File: src/rtl/datapath_exec.sv
// Register-and-ALU datapath executing the per-cycle X/Y/Z and ULA command words from the sequencer.
// Returns the Z-load count so the sequencer can decide when its loop is done.
module datapath_exec #(
    parameter int WIDTH = 8
) (
    input  logic             clock,
    input  logic             reset,
    input  logic [WIDTH-1:0] entrada,
    input  logic [4:0]       tx,
    input  logic [4:0]       ty,
    input  logic [4:0]       tz,
    input  logic [4:0]       tula,
    output logic [WIDTH-1:0] rx,
    output logic [WIDTH-1:0] ry,
    output logic [WIDTH-1:0] rz,
    output logic [WIDTH-1:0] ula_out,
    output logic             carry,
    output logic             zero,
    output logic [4:0]       contador
);

    typedef enum logic [4:0] {
        CMD_CLEAR  = 5'd0,
        CMD_LOAD   = 5'd1,
        CMD_HOLD   = 5'd2,
        CMD_SHIFTL = 5'd3
    } regCmd_t;

    typedef enum logic [4:0] {
        ULA_ADD = 5'd0,
        ULA_SUB = 5'd1,
        ULA_AND = 5'd2,
        ULA_OR  = 5'd3
    } ulaOp_t;

    logic [WIDTH:0]   sumWide;
    logic             ulaCarry;
    logic [WIDTH-1:0] nextX;
    logic [WIDTH-1:0] nextY;
    logic [WIDTH-1:0] nextZ;
    logic             nextCarry;
    logic [4:0]       nextContador;

    // Codes outside the defined set fall to the default arm and act as HOLD.
    function automatic logic [WIDTH-1:0] applyCmd(
        input logic [4:0]       cmd,
        input logic [WIDTH-1:0] current,
        input logic [WIDTH-1:0] loadValue
    );
        logic [WIDTH-1:0] result;
        case (cmd)
            CMD_CLEAR:  result = '0;
            CMD_LOAD:   result = loadValue;
            CMD_SHIFTL: result = {current[WIDTH-2:0], 1'b0};
            default:    result = current;
        endcase
        return result;
    endfunction

    // Combinational ULA; the carry it produces is only captured on a Y load.
    always_comb begin
        sumWide  = {1'b0, rx} + {1'b0, ry};
        ula_out  = rx;
        ulaCarry = 1'b0;
        case (tula)
            ULA_ADD: begin
                ula_out  = sumWide[WIDTH-1:0];
                ulaCarry = sumWide[WIDTH];
            end
            ULA_SUB: begin
                ula_out  = rx - ry;
                ulaCarry = (rx < ry);
            end
            ULA_AND: ula_out = rx & ry;
            ULA_OR:  ula_out = rx | ry;
            default: ula_out = rx;
        endcase
    end

    // All sources are pre-edge values, so simultaneous commands behave like independent registers.
    always_comb begin
        nextX        = applyCmd(tx, rx, entrada);
        nextY        = applyCmd(ty, ry, ula_out);
        nextZ        = applyCmd(tz, rz, ry);
        nextCarry    = (ty == CMD_LOAD) ? ulaCarry : carry;
        nextContador = (tz == CMD_LOAD) ? contador + 5'd1 : contador;
    end

    always_ff @(posedge clock) begin
        if (reset) begin
            rx       <= '0;
            ry       <= '0;
            rz       <= '0;
            carry    <= 1'b0;
            zero     <= 1'b1;
            contador <= '0;
        end else begin
            rx       <= nextX;
            ry       <= nextY;
            rz       <= nextZ;
            carry    <= nextCarry;
            zero     <= (nextZ == '0);
            contador <= nextContador;
        end
    end

endmodule
File: config.mk
export PLATFORM = ihp-sg13g2
export DESIGN_NAME = datapath_exec
export DESIGN_NICKNAME = d
export VERILOG_FILES = /design/src/rtl/datapath_exec.sv
export SDC_FILE = /design/constraint.sdc
export NUM_CORES = 1
export LEC_CHECK = 0
export CAP_MARGIN = 10
export CORE_AREA = 17 17 123 126
export CTS_CLUSTER_DIAMETER = 120
export DETAILED_ROUTE_END_ITERATION = 7
export DIE_AREA = 0 0 140 143
export DONT_BUFFER_PORTS = 1
export SLEW_MARGIN = 20
export SYNTH_ARGS = -nofsm -noshare
export SYNTH_HDL_FRONTEND = slang
export SYNTH_SLANG_ARGS = --single-unit
export TNS_END_PERCENT = 20
File: constraint.sdc
create_clock -name clock -period 3.3 [get_ports clock]
set_clock_uncertainty 0.2 [all_clocks]
set_input_delay 0.33 -clock clock [delete_from_list [all_inputs] [get_ports clock]]
set_output_delay 0.33 -clock clock [all_outputs]
set_load 0.05 [all_outputs]
Yosys cells after proc, flatten, opt, wreduce, memory -nomap -nowiden

Cells that the tools add are included.

Register bits after elaboration: 31
Output and inout bits: 39

Add/subtract/negate cells: 3
Order comparisons: 1
Eq/ne operators: 9
Multiplexer cells: 5
Bitwise logic cells: 2
Reductions and logical operators: 7

Operators with widths:

| operator                                                        | number |
|---|---|
| 8-bit one-hot mux with 3 select lines                           | 3 |
| 8-bit one-hot mux with 4 select lines                           | 1 |
| 5-bit by 2-bit == test with 1-bit output, second input constant | 5 |
| 5-bit by 1-bit == test with 1-bit output, second input constant | 4 |
| 5-bit logical NOT                                               | 4 |
| 8-bit by 8-bit adder with 9-bit output                          | 1 |
| 8-bit AND                                                       | 1 |
| 8-bit logical NOT                                               | 1 |
| 8-bit less-than comparator                                      | 1 |
| 8-bit bitwise OR                                                | 1 |
| 8-bit subtractor                                                | 1 |
| 3-bit nonzero test                                              | 2 |
| 5-bit by 1-bit adder with 5-bit output, second input constant   | 1 |
| 1-bit one-hot mux with 2 select lines                           | 1 |

Depth between registers and ports, before layout

Gate-level depths: netlist (run 1).

Depth after elaboration: 3
Depth in mapped cells: 11

Worst setup path after synthesis (run 1)

No wires, ideal clock.

Path kind: reg2reg
Start point: reg rx[0]
End point: reg ry[3]
Data arrival time: 1.911 ns
Required time: 2.969 ns
Path slack: 1.058 ns
Cell stages (with the launch flop): 11
Path buffers: 1
Clock period less this slack: 2.242 ns
Cells stage by stage: dfrbpq_1 -> buf_8 -> a22oi_1 -> nor2_1 -> o21ai_1 -> nand3_1 -> mux2_1 -> o21ai_1 -> a221oi_1 -> a21oi_1 -> o21ai_1

Longest elaborated chain between the ends: 3

Ends and longest elaborated chain:

| what                                                                       | line   | text |
|---|---|---|
| start, declared                                                            | 13     | `output logic [WIDTH-1:0] rx,` |
| start signal, assigned                                                     | 98     | `rx <= nextX;` |
| 8-bit subtractor or 8-bit by 8-bit adder with 9-bit output (tied branches) | 71, 62 |  |
| 8-bit one-hot mux with 4 select lines (*)                                  | 65     | `case (tula)` |
| named net ula_out[3]                                                       | 16     | `output logic [WIDTH-1:0] ula_out,` |
| 8-bit one-hot mux with 3 select lines (*)                                  | 51     | `case (cmd)` |
| end signal, assigned                                                       | 99     | `ry <= nextY;` |
| end, declared                                                              | 14     | `output logic [WIDTH-1:0] ry,` |

The timed path passes the listed nets; every way through them passes the cells marked *.
A chain may end at the register's enable or synchronous reset.

Worst setup path after layout (run 1)

Start point: reg rx[0]
End point: out ula_out[5]

Longest elaborated chain between the ends: 2

Ends and longest elaborated chain:

| what                                                                       | line |
|---|---|
| 8-bit subtractor or 8-bit by 8-bit adder with 9-bit output (tied branches) | 71, 62 |
| 8-bit one-hot mux with 4 select lines (*)                                  | 65 |
| end, declared                                                              | 16 |

Every way passes the cells marked *; elsewhere a longest branch is shown, timed or not.

==> summary.md, run 1 <==
| Metric | Value |
|---|---|
| Final slew viol count | `0` |
| Vias | `3199` |
| Metal3 wire len | `6.12 mm` |
| Die width | `140 um` |
| R2R Setup Slk | `0.93 ns` |
| I/O Pins | `69` |
| Max Root-Sink Buffers | `2` |
| Die area | `0.0200 sq mm` |
| Cell variety after synth | `39` |
| Post-cts gate resize count | `0` |
| Period utilization | `0.814` |
| Layout cell share with drive strength beyond 1 | `0.0381` |
| Yosys top cell area share | `0.284` |
| Post-CTS Setup Inserts | `0` |
| Starting Density | `0.479` |
| Gpl congestion | `0.584` |
| First-pass GRT wire length | `20.1 mm` |
| Worst flop-to-flop path endpoint | `ry[3]` |
| GRT overflow | `0` |
| Max-slew headroom | `0.668` |
| Metal4 wire len | `640 um` |
| Drt first pass iters | `5` |
| Via density | `6.78` |
| Detailed placement HPWL | `10.2 mm` |
| Final ANT Viol Nets | `0` |
| Final setup viols | `0` |
| Syn avg cell area | `12.2 sq um` |
| Reg2reg start | `rx[0]` |
| CTS HTree Levels | `3` |
| Synth area leader | `dfrbpq_1` |
| TritonCTS clock tree | `built` |
| Tmin final | `2.69 ns` |
| Predominant post-synthesis flop cell | `dfrbpq_1` |
| # DRC | `0` |
| Clock-pin slew on the worst setup and hold paths | `0.04 ns` |
| TAP cells | `0` |
| Synth Instances | `440` |
| Run status | `finished, final reports clean` |
| Largest cells by area after synthesis | `dfrbpq_1 (28%), o21ai_1 (8.3%), nand2_1 (7.2%)` |
| Clk sinks | `31` |
| Num CTS Buffers | `9` |
| Wire length on Metal2 | `6.21 mm` |
| Drt initial violations | `168` |
| Seq/Total Area, Yosys | `0.284` |
| Row cnt | `28` |
| Worst IR Drop VDD | `1.38 mV` |
| Hold Path Class | `in2reg` |
| Power Density | `139 mW/mm^2` |
| Crit path arrival time | `2.16 ns` |
| Startpoint types | `flop` |
| R2R depth | `11` |
| Worst slew pin tran | `0.831 ns` |
| Endpoint type of the worst setup path | `output port` |
| CP startpoint | `rx[0]` |
| Worst-skew pair later-pin latency | `0.23 ns` |
| Synth cell count leaders | `nand2_1 (53), nor2_1 (51), o21ai_1 (49)` |
| Mapped cell area | `0.00535 sq mm` |
| Avg WL per Cell | `27.5 um` |
| Hold_ws | `0.0240 ns` |
| Drt total wl | `13.0 mm` |
| Die height | `143 um` |
| Critical path fanouts, max | `7` |
| YS warnings | `1` |
| Vias in the first global route | `3098` |
| Layout area overhead | `3.32%` |
| Root Buffer | `buf_4` |
| FMAX | `372 MHz` |
| RSZ-0062 raised after global routing | `false` |
| Final #Nets | `503` |
| Buffers on Ports | `0` |
| Core Footprint | `0.0112 sq mm` |
| Leak | `0.362 uW` |
| N_diodes | `0` |
| Worst Setup Path Type | `reg2out` |
| Pin count of the biggest net entering global routing | `21` |
| Final hold vios | `0` |
| Setup TNS Final | `0 ns` |
| CP endpoint | `ula_out[5]` |
| Initial antenna violation count | `0` |
| Req. time, crit path | `2.77 ns` |
| Max-fanout violation count | `0` |
| Leading cell type by number of instances after synthesis | `nand2_1` |
| FF+latch count, synth | `31` |
| Total GRT Usage | `0.0896` |
| Max Cap Viol | `0` |
==> cell families after synthesis <==
group / share of synthesized area
AND/OR/NAND/NOR: 0.341
AO/OA/AOI/OAI: 0.234
buffers and inverters: 0.0991
flip-flops: 0.284
XOR/XNOR: 0.0271
multiplexers: 0.0136
other: 0.00136
==> routing by layer <==
| layer | track usage | part of all wire |
|---|---|---|
| Metal2 | 0.216 | 0.48 |
| Metal3 | 0.150 | 0.47 |
| Metal4 | 0.00143 | 0.049 |
| Metal5 | 0 | 0 |
==> sequential cells by signal (all words and copies together), names as in the netlist <==
| register | flops |
|---|---|
| zero | 1 |
| rx | 8 |
| contador | 5 |
| rz | 8 |
| ry | 8 |
| carry | 1 |
==> report_power, final <==
group	total, uW	switching, uW	internal [uW]
Sequential	512	3.78	509
Clock	197	96.3	101
Combinational	61.1	43.2	17.8
Total	771	143	627
==> placed cells by master (no fill, tap or decap), types with 5 or more instances in the layout <==
master and n:
buf_4 9, a21oi_1 39, o21ai_1 49, xnor2_1 7, dfrbpq_1 31, buf_1 29, a221oi_1 14, and2_1 20
nor2_1 51, nor2b_1 9, inv_1 23, tiehi 31, nand2b_1 10, a22oi_1 16, nor3_1 14, nand2_1 53
nand3_1 24, a21o_1 5
==> worst max-delay path: stages, from the launching register on <==
cell      delay [ns]
dfrbpq_1        0.26
buf_1           0.33
a22oi_1         0.21
nor3_1          0.18
o21ai_1         0.17
nand3_1         0.08
a21oi_1         0.07
nand2b_1        0.09
a221oi_1        0.23
a21o_1          0.31
==> how the worst min path moves through the flow <==
stage / start / endpoint / slack, ns / cells past startpoint
floorplan: carry / carry / 0.22 / 2
global placement: ry[7] / ry[7] / 0.07 / 2
detailed placement: ry[7] / ry[7] / 0.08 / 2
CTS: entrada[0] / rx[0] / 0.01 / 2
global route: entrada[0] / rx[0] / 0.01 / 2
finish: entrada[0] / rx[0] / 0.02 / 2
==> cell type report <==
class	count	area [sq um]
Sequential cell	31	1520
Inverter	23	127
Clock inverter	1	5.44
Multi-Input combinational cell	347	3290
Fill cell	715	5650
Tie cell	31	225
Clock buffer	9	131
Timing Repair Buffer	30	227
==> timing repair <==
item,in CTS,in global routing
hold buffers,1,0
setup endpoints to repair,0,0
endpoints found under the hold margin,20,0
==> through the flow <==
step | power (uW) | instance area [sq um] | utilization | instances | setup WS, ns
after floorplan | 573 | 5570 | - | 470 | 1.06
after global placement | 573 | 5350 | 0.479 | 458 | 0.890
after detailed placement | 574 | 5350 | 0.479 | 458 | 0.865
after CTS | 776 | 5500 | 0.493 | 469 | 0.602
after global routing | 806 | 5530 | 0.494 | 472 | 0.400
final | 771 | 5530 | 0.494 | 472 | 0.613
No activity file was read; power rests on OpenSTA's default activity.
==> run 2, diff against run 1 <==
--- a/config.mk
+++ b/config.mk
@@ -11,6 +11,7 @@
 export DETAILED_ROUTE_END_ITERATION = 7
 export DIE_AREA = 0 0 140 143
 export DONT_BUFFER_PORTS = 1
+export PLACE_DENSITY = 0.66
 export SLEW_MARGIN = 20
 export SYNTH_ARGS = -nofsm -noshare
 export SYNTH_HDL_FRONTEND = slang
==> constraint.sdc (replaced) <==
create_clock -name clock -period 2.4 [get_ports clock]
set_clock_uncertainty 0.2 [all_clocks]
set_input_delay 0.24 -clock clock [delete_from_list [all_inputs] [get_ports clock]]
set_output_delay 0.24 -clock clock [all_outputs]
set_load 0.05 [all_outputs]
==> summary.md, run 2 (same netlist as run 1, synthesis figures left out) <==
| Metric | Value |
|---|---|
| Run status | `finished, final reports clean` |
| Final hold vios | `0` |
| Hold Path Class | `in2reg` |
| Layout cell share with drive strength beyond 1 | `0.0743` |
| N_diodes | `0` |
| Endpoint type of the worst setup path | `output port` |
| Core Footprint | `0.0112 sq mm` |
| Detailed placement HPWL | `10.1 mm` |
| Max-fanout violation count | `0` |
| Final #Nets | `529` |
| Metal3 wire len | `5.87 mm` |
| GRT overflow | `0` |
| Busiest layer in global routing | `Metal2` |
| Wire length on Metal2 | `6.32 mm` |
| Max Cap Viol | `0` |
| Worst IR Drop VDD | `2.15 mV` |
| Setup TNS Final | `0 ns` |
| Commonest non-fill, non-tap cell in the layout | `nand2_1` |
| Worst-skew pair later-pin latency | `0.22 ns` |
| Drt initial violations | `228` |
| Commonest non-fill, non-tap cells in the layout | `nand2_1 (52), nor2_1 (51), o21ai_1 (49), buf_1 (38), a21oi_1 (37)` |
| Clk pwr share | `0.247` |
| Power Density | `181 mW/mm^2` |
| Metal2 Usage GRT | `0.229` |
| Num CTS Buffers | `9` |
| Int Power | `871 uW` |
| Vias | `3264` |
| Total GRT Usage | `0.0907` |
| Final Instance Area | `0.00586 sq mm` |
| TAP cells | `0` |
| I/O Pins | `69` |
| Max Root-Sink Buffers | `2` |
| Period utilization | `0.949` |
| Regs by FF count | `rx: 8 flops, ry: 8 flops, rz: 8 flops` |
| Root Buffer | `buf_4` |
| Switch Pwr | `192 uW` |
| Die area | `0.0200 sq mm` |
| Metal4 wire len | `752 um` |
| Vias in the first global route | `3102` |
| Final core occ | `0.525` |
| Initial antenna violation count | `0` |
| Gpl congestion | `0.561` |
| Critical path fanouts, max | `7` |
| Clk sinks | `31` |
| Clock-pin slew on the worst setup and hold paths | `0.04 ns` |
| Worst Setup Path Type | `reg2out` |
| GR Util Metal4 | `0.00238` |
| Buffers on Ports | `0` |
| Req. time, crit path | `1.96 ns` |
| Avg WL per Cell | `26.1 um` |
| Final setup viols | `0` |
| Worst slew pin tran | `0.849 ns` |
| Seq pwr share | `0.663` |
| Drt first pass iters | `4` |
| Row cnt | `28` |
| Drt total wl | `13.0 mm` |
| Via density | `6.55` |
| Metal3 usage | `0.143` |
| Die height | `143 um` |
| Combinational share of power | `0.090` |
| First-pass GRT wire length | `20.2 mm` |
| Tmin final | `2.28 ns` |
| Sw Share | `0.180` |
| Final slew viol count | `0` |
| Crit path arrival time | `1.84 ns` |
| CTS HTree Levels | `3` |
| Starting Density | `0.479` |
| # DRC | `0` |
| RSZ-0062 raised after global routing | `true` |
| Max-slew headroom | `0.662` |
| FMAX | `439 MHz` |
| Die width | `140 um` |
| TritonCTS clock tree | `built` |
| Final ANT Viol Nets | `0` |
| Layout area overhead | `9.63%` |
| Post-placement cell area | `0.00549 sq mm` |
| Pin count of the biggest net entering global routing | `22` |
| Leak | `0.350 uW` |
| Startpoint types | `flop` |
==> run 2: final cells by class <==
type	instances	area, sq um
tie cells	31	225
clock buffers	9	131
multi-input cells	347	3320
repair buffers	56	535
flip-flops and latches	31	1520
clock inverters	1	5.44
inverters	23	127
fillers	692	5310
==> run 2: path summary, 6_finish.rpt <==
check                           start          to  slack (ns)  cells after the start
worst max-delay path            rx[5]  ula_out[7]        0.12                     10
worst min-delay path            ty[1]       carry        0.01                      2
worst max register to register  rx[0]       ry[2]        0.21                     11
worst min register to register  ry[1]       ry[1]        0.16                      2
==> run 2: timing repair <==
item / in CTS / in global routing
hold endpoints to repair: 23 / 0
setup endpoints to repair: 1 / 6
pin swaps: 1 / 12
resized for setup: 0 / 14
hold buffers: 7 / 0
setup buffers: 1 / 7
==> run 2: per-layer routing <==
layer / part of all wire / vias to the layer above
Metal1: - / 1634
Metal4: 0.058 / 8
Metal3: 0.45 / 153
Metal2: 0.49 / 1469
Metal5: 0.0035 / -
==> run 2: power by group through the flow <==
| stage | Sequential [uW] | Combinational, uW | Clock [uW] |
|---|---|---|---|
| after floorplan | 715 | 73.2 | 0 |
| after global placement | 711 | 79.9 | 0 |
| after detailed placement | 712 | 80.5 | 0 |
| after CTS | 704 | 90.6 | 274 |
| after global routing | 704 | 106 | 294 |
| final | 704 | 95.6 | 263 |
==> run 2: per-stage QoR <==
step | std cells | hold slack (ns) | setup WS (ns) | total power [uW]
floorplan | 470 | 0.154 | 0.158 | 788
global placement | 470 | 0.102 | 0.354 | 791
detailed placement | 470 | 0.103 | 0.256 | 792
CTS | 488 | 0.000603 | 0.0436 | 1070
global route | 498 | 0.0111 | -0.00790 | 1100
finish | 498 | 0.0102 | 0.122 | 1060
==> run 2: worst max-delay path: stages, from the launching register on <==
cell	delay, ns
dfrbpq_1	0.25
buf_1	0.18
nand2b_1	0.14
nand2_1	0.07
or4_1	0.17
and4_1	0.12
and4_2	0.12
a221oi_1	0.19
a21oi_2	0.11
or3_1	0.17
buf_8	0.10
==> run 3, diff against run 2 <==
--- a/config.mk
+++ b/config.mk
@@ -11,6 +11,7 @@
 export DETAILED_ROUTE_END_ITERATION = 7
 export DIE_AREA = 0 0 140 143
 export DONT_BUFFER_PORTS = 1
+export GPL_TIMING_DRIVEN = 0
 export PLACE_DENSITY = 0.66
 export SLEW_MARGIN = 20
 export SYNTH_ARGS = -nofsm -noshare
==> summary.md, run 3 (same netlist as run 1, synthesis figures left out) <==
| Metric | Value |
|---|---|
| Final ANT Viol Nets | `0` |
| Vias | `3479` |
| Leak | `0.327 uW` |
| Req. time, crit path | `1.96 ns` |
| Drt initial violations | `260` |
| Layout area overhead | `17.4%` |
| Die height | `143 um` |
| Clock-pin slew on the worst setup and hold paths | `0.04 ns` |
| Final core occ | `0.562` |
| Max-slew headroom | `0.658` |
| I/O Pins | `69` |
| CP Cell Sequence | `buf_8, nor2b_2, a221oi_1, buf_2, or4_2, nand4_1, and4_2, a221oi_1, a21oi_2, or3_2` |
| Endpoint type of the worst setup path | `output port` |
| Row cnt | `28` |
| Worst flop-to-flop path endpoint | `ry[3]` |
| RSZ-0062 raised after global routing | `true` |
| Gpl congestion | `0.546` |
| N_diodes | `0` |
| Worst Hold Endpoint | `rx[5]` |
| Run status | `complete, but fails checks` |
| Die width | `140 um` |
| Final setup viols | `3` |
| Buffers on Ports | `0` |
| TritonCTS clock tree | `built` |
| Critical path's slowest cell | `or3_2` |
| Max Cap Viol | `0` |
| Final Instance Area | `0.00628 sq mm` |
| Initial antenna violation count | `0` |
| Hold Path Cell Cnt | `2` |
| Buf/Inv on CP | `2` |
| Vias in the first global route | `3341` |
| FMAX | `408 MHz` |
| Crit path arrival time | `2.01 ns` |
| Pin count of the biggest net entering global routing | `9` |
| # DRC | `0` |
| Reg2reg start | `ry[1]` |
| Detailed placement HPWL | `11.2 mm` |
| GRT overflow | `0` |
| Commonest non-fill, non-tap cell in the layout | `buf_1` |
| Max Root-Sink Buffers | `2` |
| Worst slew pin tran | `0.857 ns` |
| Filler Cell Count | `680` |
| Final hold vios | `0` |
| R2R depth | `10` |
| Drt first pass iters | `5` |
| Clk sinks | `31` |
| Core Footprint | `0.0112 sq mm` |
| Total GRT Usage | `0.0990` |
| Failing checks | `setup timing` |
| HP Start | `tx[1]` |
| Post-route setup slack | `-0.0505 ns` |
| Final #Nets | `570` |
| Worst Setup Path Type | `reg2out` |
| Commonest non-fill, non-tap cells in the layout | `buf_1 (71), nand2_1 (51), o21ai_1 (49), nor2_1 (48), a21oi_1 (38)` |
| Die area | `0.0200 sq mm` |
| Worst IR Drop VDD | `3.41 mV` |
| Critical path fanouts, max | `5` |
| Via density | `6.45` |
| Worst-skew pair later-pin latency | `0.22 ns` |
| Hold Path Class | `in2reg` |
| Crit-path leading delay family | `simple AND/OR/NAND/NOR gates` |
| Final slew viol count | `0` |
| CTS HTree Levels | `3` |
| Power Density | `172 mW/mm^2` |
| Root Buffer | `buf_4` |
| Avg WL per Cell | `26.7 um` |
| CP startpoint | `ry[0]` |
| Layout cell share with drive strength beyond 1 | `0.124` |
| First-pass GRT wire length | `21.9 mm` |
| Period utilization | `1.02` |
| TAP cells | `0` |
| R2R Setup Slk | `-0.02 ns` |
| Starting Density | `0.479` |
| Sequential Area | `0.00154 sq mm` |
| Startpoint types | `flop` |
| CP dominant cell by count | `a221oi_1` |
| Regs by FF count | `rx: 8 flops, ry: 8 flops, rz: 8 flops` |
| Num CTS Buffers | `9` |
| Drt total wl | `14.4 mm` |
| Area of the multi-input gates | `0.00334 sq mm` |
| Tmin final | `2.45 ns` |
| Crit path largest cell delay | `0.28 ns` |
| Max-fanout violation count | `0` |
| Post-placement cell area | `0.00574 sq mm` |
run 3: report_power, final:
part / internal, uW / switching, uW
Combinational: 37.8 / 71.8
Sequential: 701 / 7.85
Clock: 138 / 125
Total: 877 / 204
run 3: worst max path at each step:
stage | slack (ns) | cells after the start | endpoint
CTS | -0.08 | 12 | ry[3]
global route | -0.13 | 10 | ula_out[7]
detailed placement | -0.36 | 11 | ry[3]
global placement | -0.15 | 10 | ry[3]
floorplan | 0.16 | 10 | ry[3]
finish | -0.05 | 10 | ula_out[7]
run 3: worst register-to-register path, stage delays in order (launching register included):
cell and delay, ns:
dfrbpq_2 0.26, buf_16 0.11, nor2_1 0.16, nor2_2 0.08, o21ai_1 0.12, nand3_1 0.13, mux2_1 0.17, o21ai_1 0.06
a221oi_1 0.67, a21oi_2 0.20, o21ai_1 0.13
run 3: layout make-up:
| type | instances | area share |
|---|---|---|
| clock inverters | 1 | 0.000867 |
| plain buffers | 38 | 0.0644 |
| flip-flops and latches | 31 | 0.245 |
| inverters | 23 | 0.0211 |
| multi-input cells | 347 | 0.532 |
| clock buffers | 9 | 0.0208 |
| repair buffers | 59 | 0.0797 |
| tie cells | 31 | 0.0358 |
run 3: layer usage:
metal	track usage	up-vias	wire length [um]
Metal1	-	1723	-
Metal2	0.249	1588	7110
Metal3	0.156	166	6410
Metal4	0.00382	2	838
Metal5	0	-	13
run 3: metrics by stage:
| stage | cells | hold slack, ns | total power (uW) | TNS [ns] | setup WS (ns) |
|---|---|---|---|---|---|
| after floorplan | 470 | 0.154 | 788 | 0 | 0.158 |
| after global placement | 470 | 0.169 | 807 | -0.147 | -0.147 |
| after detailed placement | 494 | 0.166 | 813 | -0.823 | -0.364 |
| after CTS | 519 | 0.00152 | 1080 | -0.258 | -0.0790 |
| after global routing | 539 | 0.00145 | 1130 | -0.726 | -0.133 |
| final | 539 | 0.0116 | 1080 | -0.0987 | -0.0505 |
run 3: timing repair:
action,CTS,global route
endpoints found under the setup margin,9,9
pin swaps,18,18
setup buffers,12,21
hold buffers,3,1
resized for setup,29,15
hold endpoints to repair,3,1
